$ cat src/rtl/coherence_pkg.sv
// Shared MSI coherence types and the snoop action decode used by bus_snoop_controller.
package coherence_pkg;

    typedef enum logic [1:0] {
        MSI_I = 2'b00,
        MSI_M = 2'b01,
        MSI_S = 2'b10
    } msi_state_e;

    typedef enum logic [1:0] {
        MSG_INVALIDATE = 2'b00,
        MSG_WRITE_MISS = 2'b01,
        MSG_READ_MISS  = 2'b10
    } bus_msg_e;

    typedef enum logic [1:0] {
        SNP_IDLE,
        SNP_WB,
        SNP_UPD
    } snoop_state_e;

    typedef struct packed {
        logic       flush;
        logic       wr_en;
        msi_state_e wr_val;
        logic       err;
    } snoop_action_t;

    // A tag miss behaves exactly like a hit on an Invalid line.
    function automatic snoop_action_t decode_action(input logic own, input logic hit,
                                                    input logic [1:0] line, input logic [1:0] msg);
        snoop_action_t act;
        logic [1:0]    cur;
        act = '{flush: 1'b0, wr_en: 1'b0, wr_val: MSI_I, err: 1'b0};
        cur = hit ? line : MSI_I;
        if (msg == 2'b11) begin
            act.err = 1'b1;
        end else if (!own) begin
            case (cur)
                MSI_S: if (msg != MSG_READ_MISS) act.wr_en = 1'b1;
                MSI_M: begin
                    if (msg == MSG_INVALIDATE) begin
                        act.err = 1'b1;
                    end else begin
                        act.flush  = 1'b1;
                        act.wr_en  = 1'b1;
                        act.wr_val = (msg == MSG_READ_MISS) ? MSI_S : MSI_I;
                    end
                end
                default: ;
            endcase
        end
        return act;
    endfunction

endpackage

$ cat src/rtl/snoop_wb_sequencer.sv
// Writeback beat sequencer: walks one cache block over a valid/ready port after a start pulse.
module snoop_wb_sequencer #(
    parameter int unsigned ADDR_W      = 32,
    parameter int unsigned DATA_W      = 32,
    parameter int unsigned BLOCK_WORDS = 4
) (
    input  logic                           clk,
    input  logic                           rst_n,
    input  logic                           start,
    input  logic [ADDR_W-1:0]              base_addr,
    input  logic                           wb_ready,
    output logic                           wb_valid,
    output logic [ADDR_W-1:0]              wb_addr,
    output logic                           wb_last,
    output logic [$clog2(BLOCK_WORDS)-1:0] wb_rd_idx,
    output logic                           abort_mem,
    output logic                           done
);

    localparam int unsigned IDX_W  = $clog2(BLOCK_WORDS);
    localparam int unsigned STRIDE = DATA_W / 8;
    localparam int unsigned OFF_W  = $clog2(BLOCK_WORDS * STRIDE);
    localparam logic [ADDR_W-1:0] OFF_MASK = ADDR_W'((64'd1 << OFF_W) - 64'd1);

    logic             busy_q, busy_d;
    logic             first_q, first_d;
    logic [IDX_W-1:0] beat_q, beat_d;

    assign wb_valid  = busy_q;
    assign wb_rd_idx = beat_q;
    assign abort_mem = first_q;
    assign wb_last   = busy_q && (beat_q == IDX_W'(BLOCK_WORDS - 1));
    assign wb_addr   = busy_q ? (base_addr & ~OFF_MASK) + ADDR_W'(beat_q) * ADDR_W'(STRIDE) : '0;

    always_comb begin
        busy_d  = busy_q;
        first_d = 1'b0;
        beat_d  = beat_q;
        done    = 1'b0;
        if (start) begin
            busy_d  = 1'b1;
            first_d = 1'b1;
            beat_d  = '0;
        end else if (busy_q && wb_ready) begin
            // Power-of-two block: the increment after the last beat wraps to 0.
            beat_d = beat_q + IDX_W'(1);
            if (wb_last) begin
                busy_d = 1'b0;
                done   = 1'b1;
            end
        end
    end

    always_ff @(posedge clk) begin
        if (!rst_n) begin
            busy_q  <= 1'b0;
            first_q <= 1'b0;
            beat_q  <= '0;
        end else begin
            busy_q  <= busy_d;
            first_q <= first_d;
            beat_q  <= beat_d;
        end
    end

endmodule

$ cat src/rtl/bus_snoop_controller.sv
// MSI snoop-side responder: decodes bus messages, flushes Modified lines, updates line state.
// Optional statistics counters are enabled by defining SNOOP_STATS_EN.
module bus_snoop_controller
    import coherence_pkg::*;
#(
    parameter int unsigned ADDR_W      = 32,
    parameter int unsigned DATA_W      = 32,
    parameter int unsigned BLOCK_WORDS = 4,
    parameter int unsigned CORE_ID     = 0,
    parameter int unsigned CORE_ID_W   = 2
) (
    input  logic                           clk,
    input  logic                           rst_n,
    input  logic                           snoop_valid,
    output logic                           snoop_ready,
    input  logic [1:0]                     snoop_msg,
    input  logic [ADDR_W-1:0]              snoop_addr,
    input  logic [CORE_ID_W-1:0]           snoop_src,
    input  logic                           lookup_hit,
    input  logic [1:0]                     line_state,
    output logic                           state_wr_en,
    output logic [1:0]                     state_wr_val,
    output logic                           wb_valid,
    input  logic                           wb_ready,
    output logic [ADDR_W-1:0]              wb_addr,
    output logic                           wb_last,
    output logic [$clog2(BLOCK_WORDS)-1:0] wb_rd_idx,
    input  logic [DATA_W-1:0]              wb_rd_data,
    output logic [DATA_W-1:0]              wb_data,
    output logic                           abort_mem,
    output logic                           snoop_done,
    output logic                           err
`ifdef SNOOP_STATS_EN
    ,
    output logic [15:0]                    stat_flush_cnt,
    output logic [15:0]                    stat_inval_cnt
`endif
);

    snoop_state_e      state_q, state_d;
    logic              ready_q, ready_d;
    snoop_action_t     action_q, action_d;
    logic [ADDR_W-1:0] addr_q, addr_d;
    snoop_action_t     live_action;
    logic              wb_start;
    logic              wb_done;

    assign live_action = decode_action(snoop_src == CORE_ID_W'(CORE_ID), lookup_hit, line_state, snoop_msg);
    assign snoop_ready = ready_q;
    assign wb_data     = wb_rd_data;

    always_comb begin
        state_d      = state_q;
        ready_d      = ready_q;
        action_d     = action_q;
        addr_d       = addr_q;
        wb_start     = 1'b0;
        state_wr_en  = 1'b0;
        state_wr_val = MSI_I;
        snoop_done   = 1'b0;
        err          = 1'b0;
        case (state_q)
            SNP_IDLE: begin
                ready_d = 1'b1;
                if (snoop_valid && ready_q) begin
                    action_d = live_action;
                    addr_d   = snoop_addr;
                    ready_d  = 1'b0;
                    wb_start = live_action.flush;
                    state_d  = live_action.flush ? SNP_WB : SNP_UPD;
                end
            end
            SNP_WB: begin
                if (wb_done || !action_q.flush) state_d = SNP_UPD;
            end
            SNP_UPD: begin
                state_wr_en  = action_q.wr_en;
                state_wr_val = action_q.wr_val;
                err          = action_q.err;
                snoop_done   = 1'b1;
                ready_d      = 1'b1;
                state_d      = SNP_IDLE;
            end
            default: state_d = SNP_IDLE;
        endcase
    end

    always_ff @(posedge clk) begin
        if (!rst_n) begin
            state_q  <= SNP_IDLE;
            ready_q  <= 1'b0;
            action_q <= '0;
            addr_q   <= '0;
        end else begin
            state_q  <= state_d;
            ready_q  <= ready_d;
            action_q <= action_d;
            addr_q   <= addr_d;
        end
    end

    snoop_wb_sequencer #(
        .ADDR_W      (ADDR_W),
        .DATA_W      (DATA_W),
        .BLOCK_WORDS (BLOCK_WORDS)
    ) u_wb_seq (
        .clk       (clk),
        .rst_n     (rst_n),
        .start     (wb_start),
        .base_addr (addr_q),
        .wb_ready  (wb_ready),
        .wb_valid  (wb_valid),
        .wb_addr   (wb_addr),
        .wb_last   (wb_last),
        .wb_rd_idx (wb_rd_idx),
        .abort_mem (abort_mem),
        .done      (wb_done)
    );

`ifdef SNOOP_STATS_EN
    logic [15:0] flush_cnt_q, flush_cnt_d;
    logic [15:0] inval_cnt_q, inval_cnt_d;

    // Every non-flush state write is an S->I invalidation.
    always_comb begin
        flush_cnt_d = flush_cnt_q;
        inval_cnt_d = inval_cnt_q;
        if (state_q == SNP_UPD) begin
            if (action_q.flush && flush_cnt_q != '1) flush_cnt_d = flush_cnt_q + 16'd1;
            if (action_q.wr_en && !action_q.flush && inval_cnt_q != '1) inval_cnt_d = inval_cnt_q + 16'd1;
        end
    end

    always_ff @(posedge clk) begin
        if (!rst_n) begin
            flush_cnt_q <= '0;
            inval_cnt_q <= '0;
        end else begin
            flush_cnt_q <= flush_cnt_d;
            inval_cnt_q <= inval_cnt_d;
        end
    end

    assign stat_flush_cnt = flush_cnt_q;
    assign stat_inval_cnt = inval_cnt_q;
`endif

endmodule

$ cat config.mk
export PLATFORM = asap7
export DESIGN_NAME = bus_snoop_controller
export DESIGN_NICKNAME = d
export VERILOG_FILES = /design/src/rtl/coherence_pkg.sv /design/src/rtl/snoop_wb_sequencer.sv /design/src/rtl/bus_snoop_controller.sv
export SDC_FILE = /design/constraint.sdc
export NUM_CORES = 1
export LEC_CHECK = 0
export ABC_AREA = 1
export ABC_CLOCK_PERIOD_IN_PS = 220
export BUFFER_PORTS_ARGS = -buffer_cell BUFx3_ASAP7_75t_R
export CAP_MARGIN = 20
export CORE_ASPECT_RATIO = 0.8
export CORE_MARGIN = 1
export CORE_UTILIZATION = 40
export CORNER = TC
export DETAILED_ROUTE_END_ITERATION = 12
export GPL_ROUTABILITY_DRIVEN = 0
export PLACE_DENSITY = 0.75
export SYNTH_ARGS = -nofsm -noshare
export SYNTH_HDL_FRONTEND = slang
export SYNTH_SLANG_ARGS = --single-unit
$ cat constraint.sdc
# times in ps, capacitances in fF
create_clock -name clk -period 220 [get_ports clk]
set_input_delay 0 -clock clk [delete_from_list [all_inputs] [get_ports clk]]
set_output_delay 0 -clock clk [all_outputs]
set_load 0.5 [all_outputs]
==> results.json, run 1 <==
{
  "hold_path_class": "primary input to output pin",
  "synthArstFlopShare_pct": 0,
  "fmaxAchievable_mhz": 4680,
  "ys_types": 24,
  "worstSetupStartpointType": "register",
  "ys_warn_count": 1,
  "die_w_um": 11.6,
  "io_pins": 150,
  "detail_route.wl_per_cell_um": 1.38,
  "r2r_start": "state_q[0]",
  "hold_viol": 0,
  "worstHoldPathCells": 0,
  "r2r_end": "addr_q[12]",
  "grt_pass1_vias": 2389,
  "clock_skew_ps": 4.59,
  "slew_headroom_pct": 82.8,
  "row_count": 28,
  "dieHeight_um": 9.71,
  "cts_root_buf": "BUFx2",
  "grt-ovfl-total": 0,
  "worstMarginPinSlew_ps": 54.9,
  "min_period_ps": 214,
  "synth_most_common_cell": "INVx1",
  "dp.cells": 340,
  "clock_path_buffers": 2,
  "avgSynthCellArea_um2": 0.123,
  "drive_gt1_share_pct": 53.2,
  "r2r_slack_ps": 8,
  "synth.top_cell.area_share_pct": 38.2,
  "min_to": "wb_data[5]",
  "grt_usage_pct": 6.77,
  "dpl_cell_area_um2": 35.2,
  "outcome": "finished, final reports clean",
  "final_cells": 449,
  "htreeDepth": 2,
  "worstSetupStartpoint": "u_wb_seq.wb_valid",
  "final_nets": 467,
  "p_leak_nw": 41.2,
  "fin_area_um2": 43.5,
  "synth_area_leaders": "DFFHQNx1 (38%), OAI22x1 (14%), NOR2x1 (11%), BUFx2 (9.6%), INVx1 (6.6%)",
  "diodes": 0,
  "rr_worst_depth": 5,
  "power.total_mw": 0.439,
  "utilization_pct": 59.9,
  "syn2layout_area_growth_pct": 46.3,
  "vias_per_cell": 5.41,
  "min-delay-start": "wb_rd_data[5]",
  "syn_area_um2": 29.7,
  "required_ps": 220,
  "cts_made_buffers": 5,
  "core_area_um2": 72.7,
  "clk_latency_ps": 52,
  "synthCells": 242,
  "synthTopCellsByCount": "INVx1 (45), BUFx2 (39), DFFHQNx1 (39)",
  "worstSetupPathType": "register to output pin",
  "drtPass1Iterations": 2,
  "detail-route-antenna-nets": 0,
  "arrival_ps": 214,
  "dp_hpwl_um": 427,
  "fin_crit_sh_pct": 97.1,
  "cts.sinks": 39,
  "worst-path-max-fanout": 22,
  "synthFlopType": "DFFHQNx1",
  "num_vias": 2430,
  "drt_iter0_markers": 24,
  "die-area_um2": 113,
  "port_buffers": 78,
  "cts_tree": "built",
  "final_max_slew_viol_count": 0,
  "drt-total-wl_um": 619,
  "ys_seq_area_share_pct": 38.2,
  "rsz0062_at_grt": "yes",
  "grt_max_degree": 31,
  "ys_seq_elements": 39,
  "setup.worst_path.end_class": "output pin",
  "setup_viol": 0,
  "powerDensity_nw_per_um2": 10100,
  "ir_worst_vdd_v": 0.00384,
  "grt_first_pass_wirelength_um": 1020,
  "yosys.area.top_type": "DFFHQNx1",
  "drv_cap": 0,
  "whs_ps": 0.0105,
  "clk_pin_slew_ps": 35,
  "drc": 0,
  "initial_utilization_pct": 40.9
}
## through the flow
stage	setup WS (ps)	setup TNS [ps]
6_report	6.38	0
5_1_grt	-2.18	-3.08
4_1_cts	6.59	0
3_5_place_dp	17.0	0
3_3_place_gp	16.1	0
2_1_floorplan	10.0	0
## worst max path at each step
stage	to	slack (ps)	cells after the start
detailed placement	addr_q[13]	17	5
global placement	addr_q[11]	16	5
floorplan	addr_q[10]	10	6
CTS	wb_addr[27]	7	3
finish	wb_addr[15]	6	3
global route	wb_last	-2	4
## routing by layer
| metal | track usage [%] | routed length [um] |
|---|---|---|
| M3 | 12.4 | 274 |
| M6 | 0.519 | 2 |
| M4 | 3.90 | 79 |
| M5 | 2.36 | 31 |
| M7 | 0 | 0 |
| M2 | 14.4 | 231 |
## power breakdown
part	switching [mW]	leakage (nW)	internal (mW)
sequential	0.00840	8.71	0.221
clock	0.0663	0.784	0.0510
combinational	0.0399	31.7	0.0518
total	0.115	41.2	0.324
## repair_timing
item                                   4_1_cts  5_1_grt
hold buffers                               100        0
endpoints found under the hold margin       36        0
setup endpoints to repair                   22       22
gates resized for setup                      5        1
setup buffers                                0        1
## logic make-up (layout without fill, tap and decap cells)
family          Yosys count  after routing  synth area share [%]
flops                    39             39                  38.2
simple gates             62             62                  20.3
other cells               1              3                 0.147
xor+xnor                  1              1                 0.539
compound gates           47             47                  20.8
buf+inv                  92            241                  20.0
## flip-flops by register name (all words and copies together) (netlist names)
| signal | count |
|---|---|
| action_q | 4 |
| addr_q | 28 |
| snoop_ready | 1 |
| state_q | 2 |
| u_wb_seq.abort_mem | 1 |
| u_wb_seq.wb_rd_idx | 2 |
| u_wb_seq.wb_valid | 1 |
## worst max-delay path: stages, from the launching register on
cell      delay, ps
DFFHQNx2         78
BUFx6f           36
NOR2x1           17
BUFx3            20
## final cells by class
cell class | instances | area, um2
clock buffers | 8 | 0.714
fillers | 392 | 29.1
inverters | 47 | 2.10
multi-input cells | 110 | 12.4
flip-flops and latches | 39 | 11.4
well taps | 56 | 1.63
tie cells | 3 | 0.131
repair buffers | 186 | 15.2
## cell usage in the layout (no fill, tap or decap)
cell | Yosys | layout
BUFx6f | 1 | 2
BUFx3 | 1 | 82
TIELOx1 | 1 | 3
BUFx2 | 39 | 107
AO21x1 | 4 | 4
XOR2x2 | 1 | 1
AOI21x1 | 8 | 8
DFFHQNx2 | 0 | 1
INVx1 | 45 | 45
NAND2x2 | 4 | 4
BUFx10 | 0 | 3
NAND3x1 | 3 | 3
DFFHQNx1 | 39 | 38
INVx3 | 1 | 1
NOR2x2 | 2 | 2
AND3x1 | 5 | 5
NOR2x1 | 37 | 37
INVx2 | 1 | 1
NAND2x1 | 8 | 8
OA21x2 | 2 | 2
AND2x2 | 2 | 2
OAI21x1 | 4 | 4
OAI22x1 | 29 | 29
AND2x4 | 1 | 1
(Power assumes the default switching activity.)
==> run 2: changes to the inputs <==
- CORE_ASPECT_RATIO: 0.8 -> 0.75
==> run 2 against run 1 <==
- non-clock buffer count rose by 4
- first-iteration DRC count down 8.3%
- clock skew decreased by 0.59 ps
- combinational power rose by 1%
- routed wire length is 6.5% higher
- critical path type is now register to register
- utilization up 0.70 points
==> results.json, run 2 (synthesis results as in run 1) <==
{
  "fin_ws_ps": 7.50,
  "worstMarginPinSlew_ps": 63.7,
  "ir_worst_vdd_v": 0.00426,
  "cts_made_buffers": 5,
  "worstSetupStartpointType": "register",
  "setup_viol": 0,
  "drc": 0,
  "grt_pass1_vias": 2563,
  "cts_tree": "built",
  "cp_common_cell": "NAND2x2",
  "slew_headroom_pct": 80.1,
  "die_w_um": 12.0,
  "path_cells": "AND2x4 -> NAND2x2 -> NAND2x2 -> BUFx6f -> OAI22x1",
  "cts.sinks": 39,
  "final_common_cell": "BUFx2",
  "row_count": 27,
  "grt_max_degree": 23,
  "drt-total-wl_um": 659,
  "largest_register": "addr_q",
  "setup.worst_path.end_class": "register",
  "r2r_start": "state_q[0]",
  "core_area_um2": 72.0,
  "outcome": "finished, final reports clean",
  "fin_crit_sh_pct": 96.6,
  "detail-route-antenna-nets": 0,
  "clock_skew_ps": 4.00,
  "diodes": 0,
  "die-area_um2": 113,
  "dieHeight_um": 9.47,
  "p_leak_nw": 41.5,
  "clk_latency_ps": 52,
  "initial_utilization_pct": 41.3,
  "cp_slowest_cell": "DFFHQNx1",
  "drtPass1Iterations": 2,
  "pre_cts_slack_ps": 15.7,
  "drt_iter0_markers": 22,
  "io_pins": 150,
  "cpPeakStageDelay_ps": 70,
  "rsz0062_at_grt": "no",
  "final_max_slew_viol_count": 0,
  "hold_viol": 0,
  "cts_root_buf": "BUFx2",
  "required_ps": 258,
  "arrival_ps": 250,
  "nFillCells": 385,
  "final.setup.tns_ps": 0,
  "worstSetupStartpoint": "state_q[0]",
  "htreeDepth": 2,
  "port_buffers": 78,
  "utilization_pct": 60.6,
  "clk_pin_slew_ps": 34,
  "syn2layout_area_growth_pct": 46.8,
  "final_nets": 471,
  "worst-path-max-fanout": 21,
  "num_vias": 2504,
  "final_cell_mix": "BUFx2 (106), BUFx3 (85), INVx1 (45), DFFHQNx1 (38), NOR2x1 (37)",
  "critPathTopFamily": "flip-flops",
  "cp_num_buf_inv": 1,
  "min-delay-start": "wb_rd_data[17]",
  "reg.largest.list": "addr_q (28), action_q (4)",
  "dp_hpwl_um": 427,
  "drv_cap": 0,
  "grt_usage_pct": 7.40,
  "min_period_ps": 212,
  "drive_gt1_share_pct": 53.5,
  "vias_per_cell": 5.56,
  "grt-ovfl-total": 0,
  "detail_route.wl_per_cell_um": 1.46,
  "powerDensity_nw_per_um2": 10100,
  "clock_path_buffers": 2,
  "worstSetupPathType": "register to register",
  "grt_first_pass_wirelength_um": 1070,
  "hold_path_class": "primary input to output pin",
  "largest_reg_flops": 28,
  "fmaxAchievable_mhz": 4710
}
## run 2: changes by cell type in the layout (fill, tap and decap cells not counted), sizes merged
cell,previous run,this run
BUF,194,197
## run 2: final cells by class
type / count / area, um2 / share of cell area [%]
Tap cell: 54 / 1.57 / 3.61
Tie cell: 3 / 0.131 / 0.301
Multi-Input combinational cell: 110 / 12.4 / 28.4
Inverter: 47 / 2.10 / 4.81
Timing Repair Buffer: 190 / 15.4 / 35.2
Clock buffer: 7 / 0.685 / 1.57
Sequential cell: 39 / 11.4 / 26.1
## run 2: report_power, final
part           switching (mW)  internal (mW)
registers             0.00839          0.221
clock network          0.0682         0.0505
logic                  0.0408         0.0521
total                   0.117          0.324
## run 2: what timing repair did
action	4_1_cts	5_1_grt
endpoints found under the hold margin	36	0
gates resized for setup	4	0
setup buffers	0	3
hold buffers	101	0
endpoints found under the setup margin	22	10
## run 2: worst register-to-register path, stage by stage, from the launching register on
cell and delay (ps):
DFFHQNx1 70, AND2x4 31, NAND2x2 22, NAND2x2 15, BUFx6f 27, OAI22x1 34
## run 2: routing by layer
layer | vias to the layer above | routed length, um | GRT usage [%]
M7 | - | 0 | 0
M4 | 93 | 75 | 3.82
M1 | 1020 | - | -
M5 | 12 | 43 | 3.28
M2 | 1250 | 225 | 13.9
M3 | 129 | 312 | 14.9
M6 | 0 | 1 | 0.356
## run 2: path summary, 6_finish.rpt
| kind | to | slack, ps | depth (start not counted) |
|---|---|---|---|
| worst max-delay path | addr_q[11] | 8 | 5 |
| worst min-delay path | wb_data[17] | 0.01 | 0 |
| worst max register to register | addr_q[11] | 8 | 5 |
| worst min register to register | addr_q[25] | 50 | 1 |
## run 2: through the flow
step | instances | power, mW | hold WS, ps | instance area [um2]
after floorplan | 244 | 0.291 | 4.59 | 29.8
after global placement | 339 | 0.299 | 0.0104 | 35.2
after detailed placement | 339 | 0.300 | 0.0104 | 35.2
after CTS | 447 | 0.440 | 0.0104 | 43.3
after global routing | 450 | 0.453 | 0.0128 | 43.7
final | 450 | 0.441 | 0.0103 | 43.7
==> run 3: changes to the inputs <==
- CORE_UTILIZATION: 40 -> 44
- PLACE_DENSITY: 0.75 -> 0.81
- TNS_END_PERCENT: default -> 50
==> run 3 against run 2 <==
- sequential power is essentially flat
- count of clock-buffer cells in the layout stayed put
- via count down 3.5%
- clock power rose by 4%
- die area decreased by 7.4%
- largest cell class unchanged
- critical path type unchanged
- global-route usage grew 0.40 points
==> results.json, run 3 (synthesis results as in run 1) <==
{
  "cts_root_buf": "BUFx2",
  "core_area_um2": 66.3,
  "setup_viol": 0,
  "final_common_cell": "BUFx2",
  "fmaxAchievable_mhz": 4780,
  "drv_cap": 0,
  "cts_made_buffers": 5,
  "largest_reg_flops": 28,
  "worstSetupStartpointType": "register",
  "clk_latency_ps": 53,
  "cts.sinks": 39,
  "largest_register": "addr_q",
  "powerDensity_nw_per_um2": 10200,
  "rr_worst_depth": 6,
  "grt-ovfl-total": 0,
  "hold_path_class": "primary input to output pin",
  "htreeDepth": 2,
  "rsz0062_at_grt": "no",
  "final_max_slew_viol_count": 0,
  "whs_ps": 0.0105,
  "clock_skew_ps": 3.82,
  "row_count": 26,
  "setup.worst_path.end_class": "register",
  "final_cell_mix": "BUFx2 (108), BUFx3 (84), INVx1 (45), DFFHQNx1 (39), NOR2x1 (37)",
  "p_leak_nw": 41.1,
  "slew_headroom_pct": 82.5,
  "initial_utilization_pct": 44.8,
  "drive_gt1_share_pct": 53.4,
  "io_pins": 150,
  "grt_pass1_vias": 2464,
  "diodes": 0,
  "vias_per_cell": 5.38,
  "worstSetupStartpoint": "snoop_ready",
  "port_buffers": 78,
  "clock_path_buffers": 2,
  "switchingPower_mw": 0.120,
  "outcome": "finished, final reports clean",
  "drc": 0,
  "num_vias": 2417,
  "reg.largest.list": "addr_q (28), action_q (4)",
  "grt_usage_pct": 7.79,
  "nFillCells": 351,
  "r2r_end": "addr_q[17]",
  "fin_crit_sh_pct": 95.1,
  "detail_route.wl_per_cell_um": 1.41,
  "final_nets": 471,
  "r2r_start": "snoop_ready",
  "switching_share_pct": 27.0,
  "clkPwrFrac_pct": 27.8,
  "drt_iter0_markers": 41,
  "syn2layout_area_growth_pct": 46.5,
  "dieHeight_um": 9.12,
  "min_period_ps": 209,
  "dpl_cell_area_um2": 35.2,
  "cts_tree": "built",
  "internal-power_mw": 0.325,
  "drt-total-wl_um": 632,
  "arrival_ps": 247,
  "pwr-share-seq_pct": 51.5,
  "worstSetupPathType": "register to register",
  "pwr-share-comb_pct": 20.8,
  "crit_end": "addr_q[17]",
  "ir_worst_vdd_v": 0.00329,
  "worstMarginPinSlew_ps": 56.1,
  "hold_viol": 0,
  "die-area_um2": 105,
  "r2r_slack_ps": 11,
  "grt_max_degree": 23,
  "required_ps": 258,
  "clk_pin_slew_ps": 36,
  "drtPass1Iterations": 3,
  "worst-path-max-fanout": 22,
  "grt_first_pass_wirelength_um": 1070,
  "die_w_um": 11.5,
  "final.setup.tns_ps": 0,
  "fin_area_um2": 43.6,
  "dp_hpwl_um": 412,
  "detail-route-antenna-nets": 0
}
## run 3: cell types whose count changed in the layout (fill, tap and decap cells not counted)
| cell | before | now |
|---|---|---|
| BUFx2 | 106 | 108 |
| BUFx6f | 4 | 3 |
| DFFHQNx1 | 38 | 39 |
| INVx3 | 1 | 2 |
| BUFx3 | 85 | 84 |
| DFFHQNx2 | 1 | 0 |
## run 3: cell type report
class | instances | area (um2) | area share, %
clock buffers | 7 | 0.685 | 1.57
multi-input cells | 110 | 12.4 | 28.4
tie cells | 3 | 0.131 | 0.301
flip-flops and latches | 39 | 11.4 | 26.1
repair buffers | 190 | 15.3 | 35.1
inverters | 47 | 2.10 | 4.82
well taps | 52 | 1.52 | 3.48
clock inverters | 1 | 0.0729 | 0.167
## run 3: per-layer routing
metal / routed length (um) / GRT usage, %
M2: 236 / 15.7
M3: 285 / 15.0
M4: 60 / 3.61
M5: 48 / 3.62
M6: 2 / 0.556
M7: 0 / 0
## run 3: what timing repair did
| item | in CTS | in global routing |
|---|---|---|
| hold endpoints to repair | 38 | 5 |
| pin swaps | 0 | 0 |
| setup endpoints to repair | 19 | 10 |
| gates cloned | 0 | 0 |
| setup buffers | 1 | 0 |
| hold buffers | 101 | 2 |
| gates resized for setup | 1 | 2 |
## run 3: how the worst min path moves through the flow
stage	from	to	slack, ps	cells past startpoint
floorplan	snoop_addr[10]	addr_q[10]	5	2
finish	wb_rd_data[26]	wb_data[26]	0.01	0
CTS	snoop_msg[1]	action_q[0]	-5	5
global route	wb_rd_data[16]	wb_data[16]	0.01	0
detailed placement	wb_rd_data[11]	wb_data[11]	0.01	0
global placement	wb_rd_data[11]	wb_data[11]	0.01	0
## run 3: power groups by stage
stage / clock network (mW) / registers, mW / logic (mW)
2_1_floorplan: 0 / 0.238 / 0.0525
3_5_place_dp: 0 / 0.239 / 0.0612
4_1_cts: 0.124 / 0.229 / 0.0912
3_3_place_gp: 0 / 0.239 / 0.0607
6_report: 0.124 / 0.229 / 0.0925
5_1_grt: 0.130 / 0.230 / 0.0970
## run 3: per-stage QoR
step,utilization [%],power (mW),setup WS (ps),cells
2_1_floorplan,-,0.291,10.0,244
3_3_place_gp,53.0,0.299,19.0,337
3_5_place_dp,53.0,0.300,18.2,337
4_1_cts,65.4,0.445,6.49,447
5_1_grt,65.7,0.457,0.550,449
6_report,65.7,0.446,10.9,449
## run 3: worst max-delay path: stages, from the launching register on
cell,delay (ps)
DFFHQNx1,70
INVx3,18
NAND2x2,14
NOR2x2,22
NAND2x2,14
BUFx6f,31
OAI22x1,20
